## config.mk

```make
export PLATFORM = asap7
export DESIGN_NAME = mem_arbiter
export DESIGN_NICKNAME = d
export VERILOG_FILES = /design/src/rtl/rv32i_types.sv /design/src/rtl/arb_grant_counter.sv /design/src/rtl/mem_arbiter.sv
export SDC_FILE = /design/constraint.sdc
export NUM_CORES = 1
export LEC_CHECK = 0
export ABC_AREA = 0
export ABC_CLOCK_PERIOD_IN_PS = 652
export BUFFER_PORTS_ARGS = -buffer_cell BUFx3_ASAP7_75t_R
export CAP_MARGIN = 20
export CORE_AREA = 3 3 47 47.2
export CORNER = BC
export DETAILED_ROUTE_END_ITERATION = 8
export DIE_AREA = 0 0 50 50.2
export RECOVER_POWER = 100
export SYNTH_ARGS = -nofsm -noshare
export SYNTH_HDL_FRONTEND = slang
export SYNTH_HIERARCHICAL = 1
export SYNTH_MINIMUM_KEEP_SIZE = 0
export SYNTH_SLANG_ARGS = --single-unit
```

## constraint.sdc

```tcl
# times in ps, capacitances in fF
create_clock -name clk -period 652 [get_ports clk]
set_input_delay 130.4 -clock clk [delete_from_list [all_inputs] [get_ports clk]]
set_output_delay 130.4 -clock clk [all_outputs]
set_load 5 [all_outputs]
```

## src/rtl/rv32i_types.sv

```systemverilog
// Shared RV32I types; holds the memory-arbiter state encoding and default line width.
package rv32i_types;

  typedef logic [31:0] rv32i_word;

  typedef enum logic [1:0] {
    IDLE,
    BUSY_A,
    BUSY_B
  } arb_state_t;

  localparam int LINE_W_DEFAULT = 256;

endpackage

```

## src/rtl/arb_grant_counter.sv

```systemverilog
// Wrapping 32-bit event counter with asynchronous active-low clear.
module arb_grant_counter
  import rv32i_types::*;
(
  input  logic      clk,
  input  logic      rst_n,
  input  logic      inc,
  output rv32i_word count
);

  always_ff @(posedge clk or negedge rst_n) begin
    if (!rst_n) begin
      count <= '0;
    end else if (inc) begin
      count <= count + 32'd1;
    end
  end

endmodule

```

## src/rtl/mem_arbiter.sv

```systemverilog
// Round-robin arbiter granting whole cache-line transactions on one memory port
// to the I-side (A, read-only) and D-side (B, read/write) miss paths.
module mem_arbiter
  import rv32i_types::*;
#(
  parameter int LINE_W = LINE_W_DEFAULT,
  parameter int ADDR_W = 32
) (
  input  logic              clk,
  input  logic              rst_n,
  input  logic              a_read,
  input  logic [ADDR_W-1:0] a_address,
  output logic [LINE_W-1:0] a_rdata,
  output logic              a_resp,
  input  logic              b_read,
  input  logic              b_write,
  input  logic [ADDR_W-1:0] b_address,
  input  logic [LINE_W-1:0] b_wdata,
  output logic [LINE_W-1:0] b_rdata,
  output logic              b_resp,
  output logic              pmem_read,
  output logic              pmem_write,
  output logic [ADDR_W-1:0] pmem_address,
  output logic [LINE_W-1:0] pmem_wdata,
  input  logic [LINE_W-1:0] pmem_rdata,
  input  logic              pmem_resp,
  output logic [31:0]       grant_cnt_a,
  output logic [31:0]       grant_cnt_b
);

  arb_state_t state, state_next;
  logic       last_b;
  logic       write_op;
  logic       b_req;
  logic       grant_a;
  logic       grant_b;

  assign b_req = b_read | b_write;

  always_comb begin
    state_next = state;
    grant_a    = 1'b0;
    grant_b    = 1'b0;
    case (state)
      IDLE: begin
        // On a tie the port that did not win last time goes next.
        if (a_read && b_req) begin
          grant_a = last_b;
          grant_b = !last_b;
        end else begin
          grant_a = a_read;
          grant_b = b_req;
        end
        if (grant_a) state_next = BUSY_A;
        if (grant_b) state_next = BUSY_B;
      end
      BUSY_A, BUSY_B: begin
        if (pmem_resp) state_next = IDLE;
      end
      default: state_next = IDLE;
    endcase
  end

  always_ff @(posedge clk or negedge rst_n) begin
    if (!rst_n) begin
      state        <= IDLE;
      last_b       <= 1'b0;
      write_op     <= 1'b0;
      pmem_address <= '0;
      pmem_wdata   <= '0;
    end else begin
      state <= state_next;
      if (grant_a) begin
        last_b       <= 1'b0;
        write_op     <= 1'b0;
        pmem_address <= a_address;
      end
      // A simultaneous b_read is ignored when b_write is set: write wins.
      if (grant_b) begin
        last_b       <= 1'b1;
        write_op     <= b_write;
        pmem_address <= b_address;
        pmem_wdata   <= b_wdata;
      end
    end
  end

  assign pmem_read  = (state != IDLE) && !write_op;
  assign pmem_write = (state != IDLE) && write_op;

  assign a_resp  = (state == BUSY_A) && pmem_resp;
  assign b_resp  = (state == BUSY_B) && pmem_resp;
  assign a_rdata = a_resp ? pmem_rdata : '0;
  assign b_rdata = b_resp ? pmem_rdata : '0;

  arb_grant_counter u_cnt_a (
    .clk   (clk),
    .rst_n (rst_n),
    .inc   (a_resp),
    .count (grant_cnt_a)
  );

  arb_grant_counter u_cnt_b (
    .clk   (clk),
    .rst_n (rst_n),
    .inc   (b_resp),
    .count (grant_cnt_b)
  );

endmodule
```

==> run_results.csv, run 1 <==
group,metric,value,unit
clock_network,clock_latency,74,ps
critical_path,path_max_fanout,57,
detailed_routing,first_pass_iters,4,
timing,skew,14.6,ps
timing,fin_crit,486,ps
status,status,"finished, violations left",
critical_path,worstPathArrival,356,ps
clock_network,tritoncts,"built",
timing,fin_ws,166,ps
detailed_routing,ant_nets,0,
die,fp.dieH,50.2,um
critical_path,slowest_delay,63,ps
place,gp_congestion,0.715,
clock_network,cts_htree_levels,1,
timing,worst_pin_slew,434,ps
place,hpwl,21000,um
detailed_routing,wirelength,23300,um
logic_synthesis,synth_top_area_share,46.7,%
logic_synthesis,synthDistinctLibCells,29,
clock_network,cts_root_buf,"BUFx16f",
die,io_pins,1450,
clock_network,cts_resized,0,
run,cap_viol_max_count,0,
logic_synthesis,syn_avg_cell_area,0.132,um2
critical_path,required,522,ps
critical_path,rr_worst_depth,4,
timing,drv_slew,191,
power_and_ir_drop,peakVddDrop,4190,uV
power_and_ir_drop,power.density,13000,mW/mm2
worst_hold_path,hold_depth,1,
final_layout,final_cells,4331,
critical_path,slowest_stage,"BUFx2",
clock_network,clk_path_buf_depth,3,
logic_synthesis,async_flop_share,100,%
critical_path,cpLargestDelayFamily,"buffers and inverters",
die,die-area,0.00251,mm2
die,coreArea,0.00192,mm2
timing,setup_viol_count_final,0,
critical_path,crit_type,"flop to output pin",
critical_path,cp_common_cell,"BUFx2",
timing,fin_setup_tns,0,ps
logic_synthesis,yosysMostFrequentCell,"AND2x2",
logic_synthesis,synth-simple-area-share,29.5,%
timing,rsz0062_at_grt,"no",
clock_network,postCtsHoldBufs,0,
timing,fmax,2.06,GHz
critical_path,cp_num_cells,5,
final_layout,n_antenna_cell,0,
logic_synthesis,synth_compound_area_share,11.3,%
logic_synthesis,synth-xor-area-share,2.90,%
critical_path,worstSetupStartpointType,"flop",
worst_hold_path,worstHoldPathType,"flop to flop",
logic_synthesis,syn_inst,2192,
place,dp_cells,4291,
critical_path,crit_chain,"INVx1, AND3x4, BUFx2, AND2x2, BUFx2",
status,violations,"max-slew violations",
logic_synthesis,synth_fa_ha_area_share,0,%
detailed_routing,routed_via_density,6.79,
clock_network,path_clk_slew,14,ps
logic_synthesis,ys_ff_latch,356,
global_route,grt_pass1_wl,28400,um
place,post-place-ws,194,ps
global_route,grt-ovfl-total,0,
die,die_w,50,um
logic_synthesis,synthesis.area,289,um2
final_layout,syn_to_final_growth,49.7,%
global_route,grt.total_usage,10.5,%
logic_synthesis,ys_top_cells_by_count,"AND2x2, INVx1, DFFASRHQNx1, AO21x1, BUFx2",
logic_synthesis,yosys_warnings,34,
logic_synthesis,synth_area_leaders,"DFFASRHQNx1, AND2x2, AO21x1, INVx1, XNOR2x2",
logic_synthesis,yosys.area.top_type,"DFFASRHQNx1",
die,initial_core_util,15.0,%
timing,final_hold_viol_count,0,
final_layout,layout-drive-gt1-share,61.8,%
clock_network,numCtsBuffers,23,
timing,fin_crit_sh,74.6,%
place,portBuffers,1449,
detailed_routing,drcViolationCount,0,
detailed_routing,drtIter0Drc,583,
power_and_ir_drop,leakagePower,252,nW
clock_network,clock_sinks,356,
logic_synthesis,synth_ff_type,"DFFASRHQNx1",
global_route,grt_pass1_vias,26023,
global_route,grt_max_degree,89,
detailed_routing,vias,29398,
timing,slew-limit-headroom,-35.6,%
die,rows,162,
critical_path,critical_path_buf_inv_count,3,
final_layout,layout.nets,4492,
logic_synthesis,yosysSeqAreaShare,46.7,%
logic_synthesis,synth_comb_area_leader,"simple AND/OR/NAND/NOR gates",
critical_path,end_kind,"output pin",
clock_network,postCtsSetupBuffers,0,
detailed_routing,wl_per_cell,5.38,um
==> layout by cell type, fill, tap and decap left out, drive strengths merged <==
cell	synthesis	routed
XNOR2	52	52
OR2	14	14
AO32	1	1
AOI21	2	2
OA22	32	32
AND3	2	2
NAND2	2	2
DFFASRHQN	356	356
AND2	774	774
TIEHI	3	356
INV	360	367
AO21	293	293
CKINVDC	0	3
OA21	7	7
NOR2	44	44
OR4	56	56
OR3	32	32
OA211	2	2
OR5	18	18
BUF	136	1506
OAI21	6	6
==> path summary, 6_finish.rpt <==
path | end | slack (ps) | from
hold / removal | last_b | 43 | last_b
max in group asynchronous | pmem_wdata[171] | 242 | rst_n
hold reg to reg | last_b | 43 | last_b
setup reg to reg | pmem_wdata[86] | 242 | last_b
setup / recovery | b_rdata[35] | 166 | state[1]
min in group asynchronous | pmem_wdata[4] | 97 | rst_n
==> worst register-to-register path, stage delays in order (launching register included) <==
cell         delay [ps]
DFFASRHQNx1          50
OAI21x1              84
OR2x2                74
BUFx2               118
AO21x1               61
==> logic make-up after synthesis <==
group           Yosys count
other cells               3
simple gates            942
flops                   356
compound gates          343
buf+inv                 496
xor+xnor                 52
==> per-layer routing <==
metal	vias up	routed length, um	global-route usage (%)
M2	15633	6540	16.9
M4	962	5280	12.1
M7	-	0	0
M1	9742	-	-
M5	36	2920	7.87
M6	2	126	0.462
M3	3023	8430	16.3
==> through the flow <==
| step | hold WS, ps | area, um2 | util (%) | total power, W |
|---|---|---|---|---|
| final | 42.6 | 433 | 22.5 | 0.00564 |
| after global routing | 44.7 | 433 | 22.5 | 0.00585 |
| after CTS | 43.2 | 447 | 23.2 | 0.00592 |
| after detailed placement | 42.5 | 434 | 22.6 | 0.00507 |
| after global placement | 42.0 | 434 | 22.6 | 0.00506 |
| after floorplan | 40.9 | 305 | - | 0.00373 |
==> flip-flops by register name (all words and copies together), names as in the netlist <==
name           count
pmem_wdata       256
pmem_address      32
u_cnt_a/count     32
u_cnt_b/count     32
state              2
last_b             1
write_op           1
==> report_power, final <==
group          switching [W]  internal (W)  total (W)
Clock               0.000341      0.000504   0.000844
Sequential          0.000137       0.00127    0.00141
Combinational        0.00210       0.00129    0.00338
==> layout make-up <==
type	instances	area, um2
inverters	360	15.7
clock inverters	10	1.71
multi-input cells	1337	126
tie cells	356	15.6
well taps	406	11.8
repair buffers	1476	116
flip-flops and latches	356	135
fillers	8906	1490
clock buffers	30	10.7
No activity file was read; power rests on OpenSTA's default activity.
==> run 2: changes to the inputs <==
--- a/config.mk
+++ b/config.mk
@@ -5,14 +5,14 @@
 export SDC_FILE = /design/constraint.sdc
 export NUM_CORES = 1
 export LEC_CHECK = 0
-export ABC_AREA = 0
-export ABC_CLOCK_PERIOD_IN_PS = 652
+export ABC_AREA = 1
+export ABC_CLOCK_PERIOD_IN_PS = 390
 export BUFFER_PORTS_ARGS = -buffer_cell BUFx3_ASAP7_75t_R
 export CAP_MARGIN = 20
-export CORE_AREA = 3 3 47 47.2
+export CORE_AREA = 3 3 46.6 46.8
 export CORNER = BC
 export DETAILED_ROUTE_END_ITERATION = 8
-export DIE_AREA = 0 0 50 50.2
+export DIE_AREA = 0 0 49.6 49.8
 export RECOVER_POWER = 100
 export SYNTH_ARGS = -nofsm -noshare
 export SYNTH_HDL_FRONTEND = slang
==> constraint.sdc (replaced) <==
# times in ps, capacitances in fF
create_clock -name clk -period 390 [get_ports clk]
set_input_delay 78 -clock clk [delete_from_list [all_inputs] [get_ports clk]]
set_output_delay 78 -clock clk [all_outputs]
set_load 5 [all_outputs]
==> run_results.csv, run 2 <==
group,metric,value,unit
critical_path,slowest_delay,45,ps
logic_synthesis,ys_top_cells_by_count,"NAND2x1, AND3x1, INVx1, DFFASRHQNx1, BUFx2",
logic_synthesis,ys_ff_latch,356,
die,io_pins,1450,
global_route,grt_pass1_vias,29033,
power_and_ir_drop,peakVddDrop,9950,uV
die,die-area,0.00247,mm2
detailed_routing,first_pass_iters,4,
status,status,"finished, violations left",
final_layout,layout_commonest_cell,"NAND2x1",
place,hpwl,18800,um
timing,fmax,2.48,GHz
worst_hold_path,worstHoldPathType,"primary input to flop",
die,fp.dieH,49.8,um
detailed_routing,drt-m2-wl,7290,um
die,rows,161,
final_layout,layout-drive-gt1-share,37.9,%
logic_synthesis,yosys_warnings,34,
logic_synthesis,async_flop_share,100,%
clock_network,clock_sinks,356,
critical_path,crit_chain,"BUFx8, BUFx6f, BUFx12f, AND3x1, BUFx3",
detailed_routing,drtIter0Drc,704,
timing,worst_pin_slew,291,ps
status,violations,"negative setup slack",
detailed_routing,wl_per_cell,4.41,um
critical_path,timing.rr.start,"state[0]",
timing,fin_crit_sh,103,%
power_and_ir_drop,power.density,21100,mW/mm2
critical_path,path_max_fanout,93,
timing,skew,12.1,ps
worst_hold_path,hp-start,"b_wdata[45]",
final_layout,syn_to_final_growth,43.8,%
die,initial_core_util,17.7,%
detailed_routing,drcViolationCount,0,
final_layout,layout.nets,5014,
timing,setup_viol_count_final,19,
clock_network,tritoncts,"built",
place,post-place-ws,55.3,ps
die,die_w,49.6,um
timing,drv_slew,0,
critical_path,cpLargestDelayFamily,"buffers and inverters",
logic_synthesis,synthDistinctLibCells,28,
timing,fin_ws,-13.0,ps
final_layout,n_antenna_cell,0,
timing,slew-limit-headroom,8.92,%
critical_path,slowest_stage,"BUFx12f",
global_route,grt-ovfl-total,0,
global_route,grt_max_degree,94,
detailed_routing,wl_m3,7090,um
detailed_routing,wirelength,21400,um
logic_synthesis,syn_avg_cell_area,0.124,um2
place,portBuffers,1449,
clock_network,path_clk_slew,23,ps
critical_path,critical_path_buf_inv_count,4,
run,cap_viol_max_count,0,
final_layout,largest_reg_flops,256,
final_layout,final_cell_mix,"NAND2x1, BUFx2, BUFx3, AND3x1, INVx1",
die,coreArea,0.00189,mm2
final_layout,top_register,"pmem_wdata",
place,dp_cells,4780,
logic_synthesis,yosysMostFrequentCell,"NAND2x1",
detailed_routing,routed_via_density,6.91,
clock_network,cts_htree_levels,1,
critical_path,worstPathArrival,325,ps
logic_synthesis,synth_ff_type,"DFFASRHQNx1",
critical_path,end_kind,"output pin",
logic_synthesis,yosysSeqAreaShare,40.4,%
clock_network,clock_latency,72,ps
critical_path,crit_type,"primary input to output pin",
place,gp_congestion,0.746,
detailed_routing,wl_m4,4920,um
detailed_routing,ant_nets,0,
logic_synthesis,yosys.area.top_type,"DFFASRHQNx1",
clock_network,numCtsBuffers,22,
logic_synthesis,synth_area_leaders,"DFFASRHQNx1, NAND2x1, AND3x1, INVx1, BUFx2",
final_layout,final_cells,4851,
global_route,grt_pass1_wl,27000,um
critical_path,worstSetupStartpointType,"primary input",
timing,rsz0062_at_grt,"no",
detailed_routing,vias,33511,
clock_network,clk_path_buf_depth,3,
power_and_ir_drop,leakagePower,272,nW
critical_path,critPathLaunch,"pmem_resp",
critical_path,required,312,ps
global_route,grt.total_usage,9.79,%
logic_synthesis,syn_inst,2700,
timing,final_hold_viol_count,0,
logic_synthesis,synth_top_area_share,40.4,%
logic_synthesis,synthesis.area,334,um2
timing,fin_crit,403,ps
clock_network,cts_root_buf,"BUFx16f",
run 2: cell count changes after synthesis, moves of 32 or more:
cell	change
AND2x2	-737
AND3x1	+518
AO21x1	-271
AOI21x1	+37
NAND2x1	+874
NOR2x1	+63
OA22x2	-32
OAI21x1	+63
OR4x1	-46
XNOR2x2	-46
XOR2x2	+44
run 2: power by group:
| group | switching, W | internal (W) | total, W |
|---|---|---|---|
| Clock | 0.000587 | 0.000820 | 0.00141 |
| Combinational | 0.00435 | 0.00204 | 0.00639 |
| Sequential | 0.000202 | 0.00216 | 0.00236 |
| Total | 0.00514 | 0.00502 | 0.0102 |
run 2: layer usage:
metal / GRT usage, % / part of all wire, % / up-vias
M1: - / - / 11321
M2: 19.2 / 34 / 17762
M3: 13.5 / 33 / 3414
M4: 11.4 / 23 / 950
M5: 5.15 / 8.9 / 54
M6: 0.778 / 1.0 / 10
M7: 0 / 0.0047 / -
run 2: metrics by stage:
| stage | setup TNS [ps] | total power (W) | util, % | area, um2 | hold slack [ps] |
|---|---|---|---|---|---|
| 6_report | -184 | 0.0102 | 25.4 | 480 | 10.4 |
| 5_1_grt | 0 | 0.0106 | 25.4 | 480 | 9.52 |
| 4_1_cts | 0 | 0.0106 | 26.1 | 494 | 0.122 |
| 3_5_place_dp | 0 | 0.00915 | 25.4 | 480 | 46.3 |
| 3_3_place_gp | 0 | 0.00913 | 25.4 | 480 | 46.3 |
| 2_1_floorplan | 0 | 0.00692 | - | 349 | 43.9 |
run 2: worst paths after layout:
kind | endpoint | slack (ps) | cells past startpoint
worst max-delay path | a_rdata[75] | -13 | 5
worst min-delay path | pmem_wdata[45] | 10 | 3
min in group asynchronous | pmem_wdata[208] | 31 | 1
max in group asynchronous | pmem_wdata[72] | 116 | 3
worst min register to register | u_cnt_a/count[10] | 46 | 1
worst max register to register | pmem_wdata[189] | 31 | 9
run 2: kinds of logic (layout without fill, tap and decap cells):
| logic type | count (synthesis) | count (layout) | share of synthesized area, % |
|---|---|---|---|
| and+or+nand+nor | 1595 | 1595 | 43.4 |
| DFF | 356 | 356 | 40.4 |
| other | 3 | 356 | 0.0393 |
| AOI/OAI and AO/OA | 119 | 119 | 4.13 |
| xor gates and xnor gates | 46 | 46 | 2.21 |
| buffers and inverters | 581 | 1976 | 9.83 |
run 2: worst reg2reg max path, stage by stage, from the launching register on:
cell,delay [ps]
DFFASRHQNx1,39
BUFx2,22
BUFx2,18
NAND2x1,24
INVx2,16
NAND2x1,73
BUFx2,57
BUFx2,54
NAND2x1,29
NAND2x1,14
run 2: area by class of cell:
type / count / area, um2
Sequential cell: 356 / 135
Timing Repair Buffer: 1542 / 123
Fill cell: 8975 / 1410
Tie cell: 356 / 15.6
Clock buffer: 27 / 10.3
Inverter: 394 / 17.4
Multi-Input combinational cell: 1760 / 166
Clock inverter: 13 / 2.03
Tap cell: 403 / 11.8
run 2: timing repair:
action / in CTS / in global routing
hold endpoints to repair: 22 / 0
endpoints found under the setup margin: 34 / 108
resized for setup: 0 / 3
hold buffers: 22 / 0
setup buffers: 4 / 4
==> run 3: changes to the inputs <==
--- a/config.mk
+++ b/config.mk
@@ -13,6 +13,7 @@
 export CORNER = BC
 export DETAILED_ROUTE_END_ITERATION = 8
 export DIE_AREA = 0 0 49.6 49.8
+export PLACE_DENSITY = 0.48
 export RECOVER_POWER = 100
 export SYNTH_ARGS = -nofsm -noshare
 export SYNTH_HDL_FRONTEND = slang
==> run_results.csv, run 3 (same netlist as run 2, synthesis figures left out) <==
group,metric,value,unit
place,gp_congestion,0.706,
die,die-area,0.00247,mm2
run,cap_viol_max_count,0,
power_and_ir_drop,switchingPower,0.00511,W
detailed_routing,drcViolationCount,0,
detailed_routing,wirelength,21500,um
final_layout,n_antenna_cell,0,
place,portBuffers,1449,
power_and_ir_drop,intPower,0.00508,W
detailed_routing,wl_per_cell,4.38,um
final_layout,syn_to_final_growth,45.4,%
worst_hold_path,worstHoldPathType,"primary input to flop",
clock_network,cts_htree_levels,1,
critical_path,path_max_fanout,166,
global_route,grt-ovfl-total,0,
power_and_ir_drop,combPwrFrac,63.2,%
critical_path,worstPathArrival,380,ps
detailed_routing,routed_via_density,6.80,
detailed_routing,wl_m4,4810,um
timing,fin_crit_sh,117,%
power_and_ir_drop,pwr-share-clk,13.6,%
critical_path,critical_path_buf_inv_count,4,
critical_path,slowest_delay,44,ps
power_and_ir_drop,netSwitchingFraction,50.1,%
critical_path,end_kind,"output pin",
detailed_routing,ant_nets,0,
power_and_ir_drop,p_seq_share,23.2,%
final_layout,post-route-util,25.7,%
detailed_routing,wl_m3,7150,um
timing,skew,11.0,ps
power_and_ir_drop,power.density,21000,mW/mm2
final_layout,final_cell_mix,"BUFx2, NAND2x1, BUFx3, AND3x1, INVx1",
final_layout,layout-drive-gt1-share,38.8,%
critical_path,crit_type,"primary input to output pin",
place,dp_cells,4783,
final_layout,final_cells,4914,
clock_network,clk_path_buf_depth,3,
die,die_w,49.6,um
clock_network,tritoncts,"built",
die,io_pins,1450,
final_layout,top_register,"pmem_wdata",
final_layout,layout_commonest_cell,"BUFx2",
final_layout,largest_reg_flops,256,
clock_network,clock_sinks,356,
status,status,"finished, violations left",
timing,worst_pin_slew,436,ps
clock_network,clock_latency,71,ps
critical_path,crit_chain,"BUFx8, BUFx2, BUFx6f, AND3x1, BUFx2",
place,hpwl,18800,um
global_route,grt.total_usage,9.88,%
power_and_ir_drop,leakagePower,277,nW
critical_path,slowest_stage,"AND3x1",
die,fp.dieH,49.8,um
global_route,grt_pass1_wl,27200,um
die,coreArea,0.00189,mm2
timing,slew-limit-headroom,-36.4,%
clock_network,cts_root_buf,"BUFx16f",
status,violations,"max-slew violations, negative setup slack",
timing,final_hold_viol_count,0,
critical_path,cp_common_cell,"BUFx2",
final_layout,layout.nets,5079,
timing,setup_viol_count_final,113,
detailed_routing,drt-m2-wl,7620,um
timing,fmax,2.18,GHz
global_route,grt_pass1_vias,29028,
die,rows,161,
timing,holdWs,16.7,ps
place,post-place-ws,44.2,ps
timing,fin_setup_tns,-5559,ps
die,initial_core_util,17.7,%
timing,drv_slew,119,
critical_path,worstSetupStartpointType,"primary input",
timing,rsz0062_at_grt,"no",
clock_network,numCtsBuffers,23,
power_and_ir_drop,peakVddDrop,7910,uV
critical_path,cpLargestDelayFamily,"buffers and inverters",
detailed_routing,drtIter0Drc,709,
timing,fin_crit,458,ps
detailed_routing,first_pass_iters,4,
critical_path,required,312,ps
clock_network,path_clk_slew,16,ps
global_route,grt_max_degree,170,
detailed_routing,vias,33431,
timing,fin_ws,-67.8,ps
[run 3: changes by cell type in the layout (fill, tap and decap cells not counted), sizes merged]
cell	before	now
CKINVDC	3	2
BUF	1569	1637
INV	404	400
[run 3: area by class of cell]
cell class / count / area [um2]
repair buffers: 1606 / 129
multi-input cells: 1760 / 166
tie cells: 356 / 15.6
flip-flops and latches: 356 / 135
clock inverters: 8 / 1.18
inverters: 394 / 17.4
clock buffers: 31 / 10.7
fillers: 9183 / 1410
well taps: 403 / 11.8
[run 3: final timing paths]
check,startpoint,cells past startpoint,slack (ps),to
worst max-delay path,pmem_resp,5,-68,b_rdata[219]
worst min-delay path,b_wdata[33],3,17,pmem_wdata[33]
worst max register to register,state[0],7,56,pmem_wdata[136]
worst min register to register,u_cnt_b/count[10],1,48,u_cnt_b/count[10]
max in group asynchronous,rst_n,2,137,u_cnt_b/count[5]
min in group asynchronous,rst_n,1,70,pmem_wdata[213]
[run 3: repair_timing]
action | in CTS | in global routing
endpoints found under the hold margin | 65 | 0
setup endpoints to repair | 332 | 89
pin swaps | 0 | 1
hold buffers | 85 | 0
resized for setup | 2 | 0
setup buffers | 2 | 4
[run 3: worst reg2reg max path: stages, from the launching register on]
cell and delay [ps]:
DFFASRHQNx1 55, BUFx2 22, NAND2x1 20, INVx2 11, NAND2x1 66, BUFx2 97, NAND2x1 28, NAND2x1 14
[run 3: routing by layer]
layer  track usage, %  share of wire [%]  up-vias
M2               20.2                 35    17855
M7                  0                  0        -
M5               5.15                8.9       28
M4               11.1                 22      961
M6              0.200               0.23        2
M1                  -                  -    11448
M3               13.6                 33     3137
[run 3: power by group through the flow]
stage                     logic [W]  clock network [W]  registers, W
after floorplan             0.00454                  0       0.00238
after global placement      0.00675                  0       0.00240
after detailed placement    0.00676                  0       0.00240
after CTS                   0.00687            0.00142       0.00237
after global routing        0.00675            0.00146       0.00239
final                       0.00644            0.00139       0.00236
[run 3: metrics by stage]
| stage | power (W) | area [um2] |
|---|---|---|
| 2_1_floorplan | 0.00692 | 349 |
| 3_3_place_gp | 0.00915 | 480 |
| 3_5_place_dp | 0.00916 | 480 |
| 4_1_cts | 0.0107 | 499 |
| 5_1_grt | 0.0106 | 486 |
| 6_report | 0.0102 | 486 |
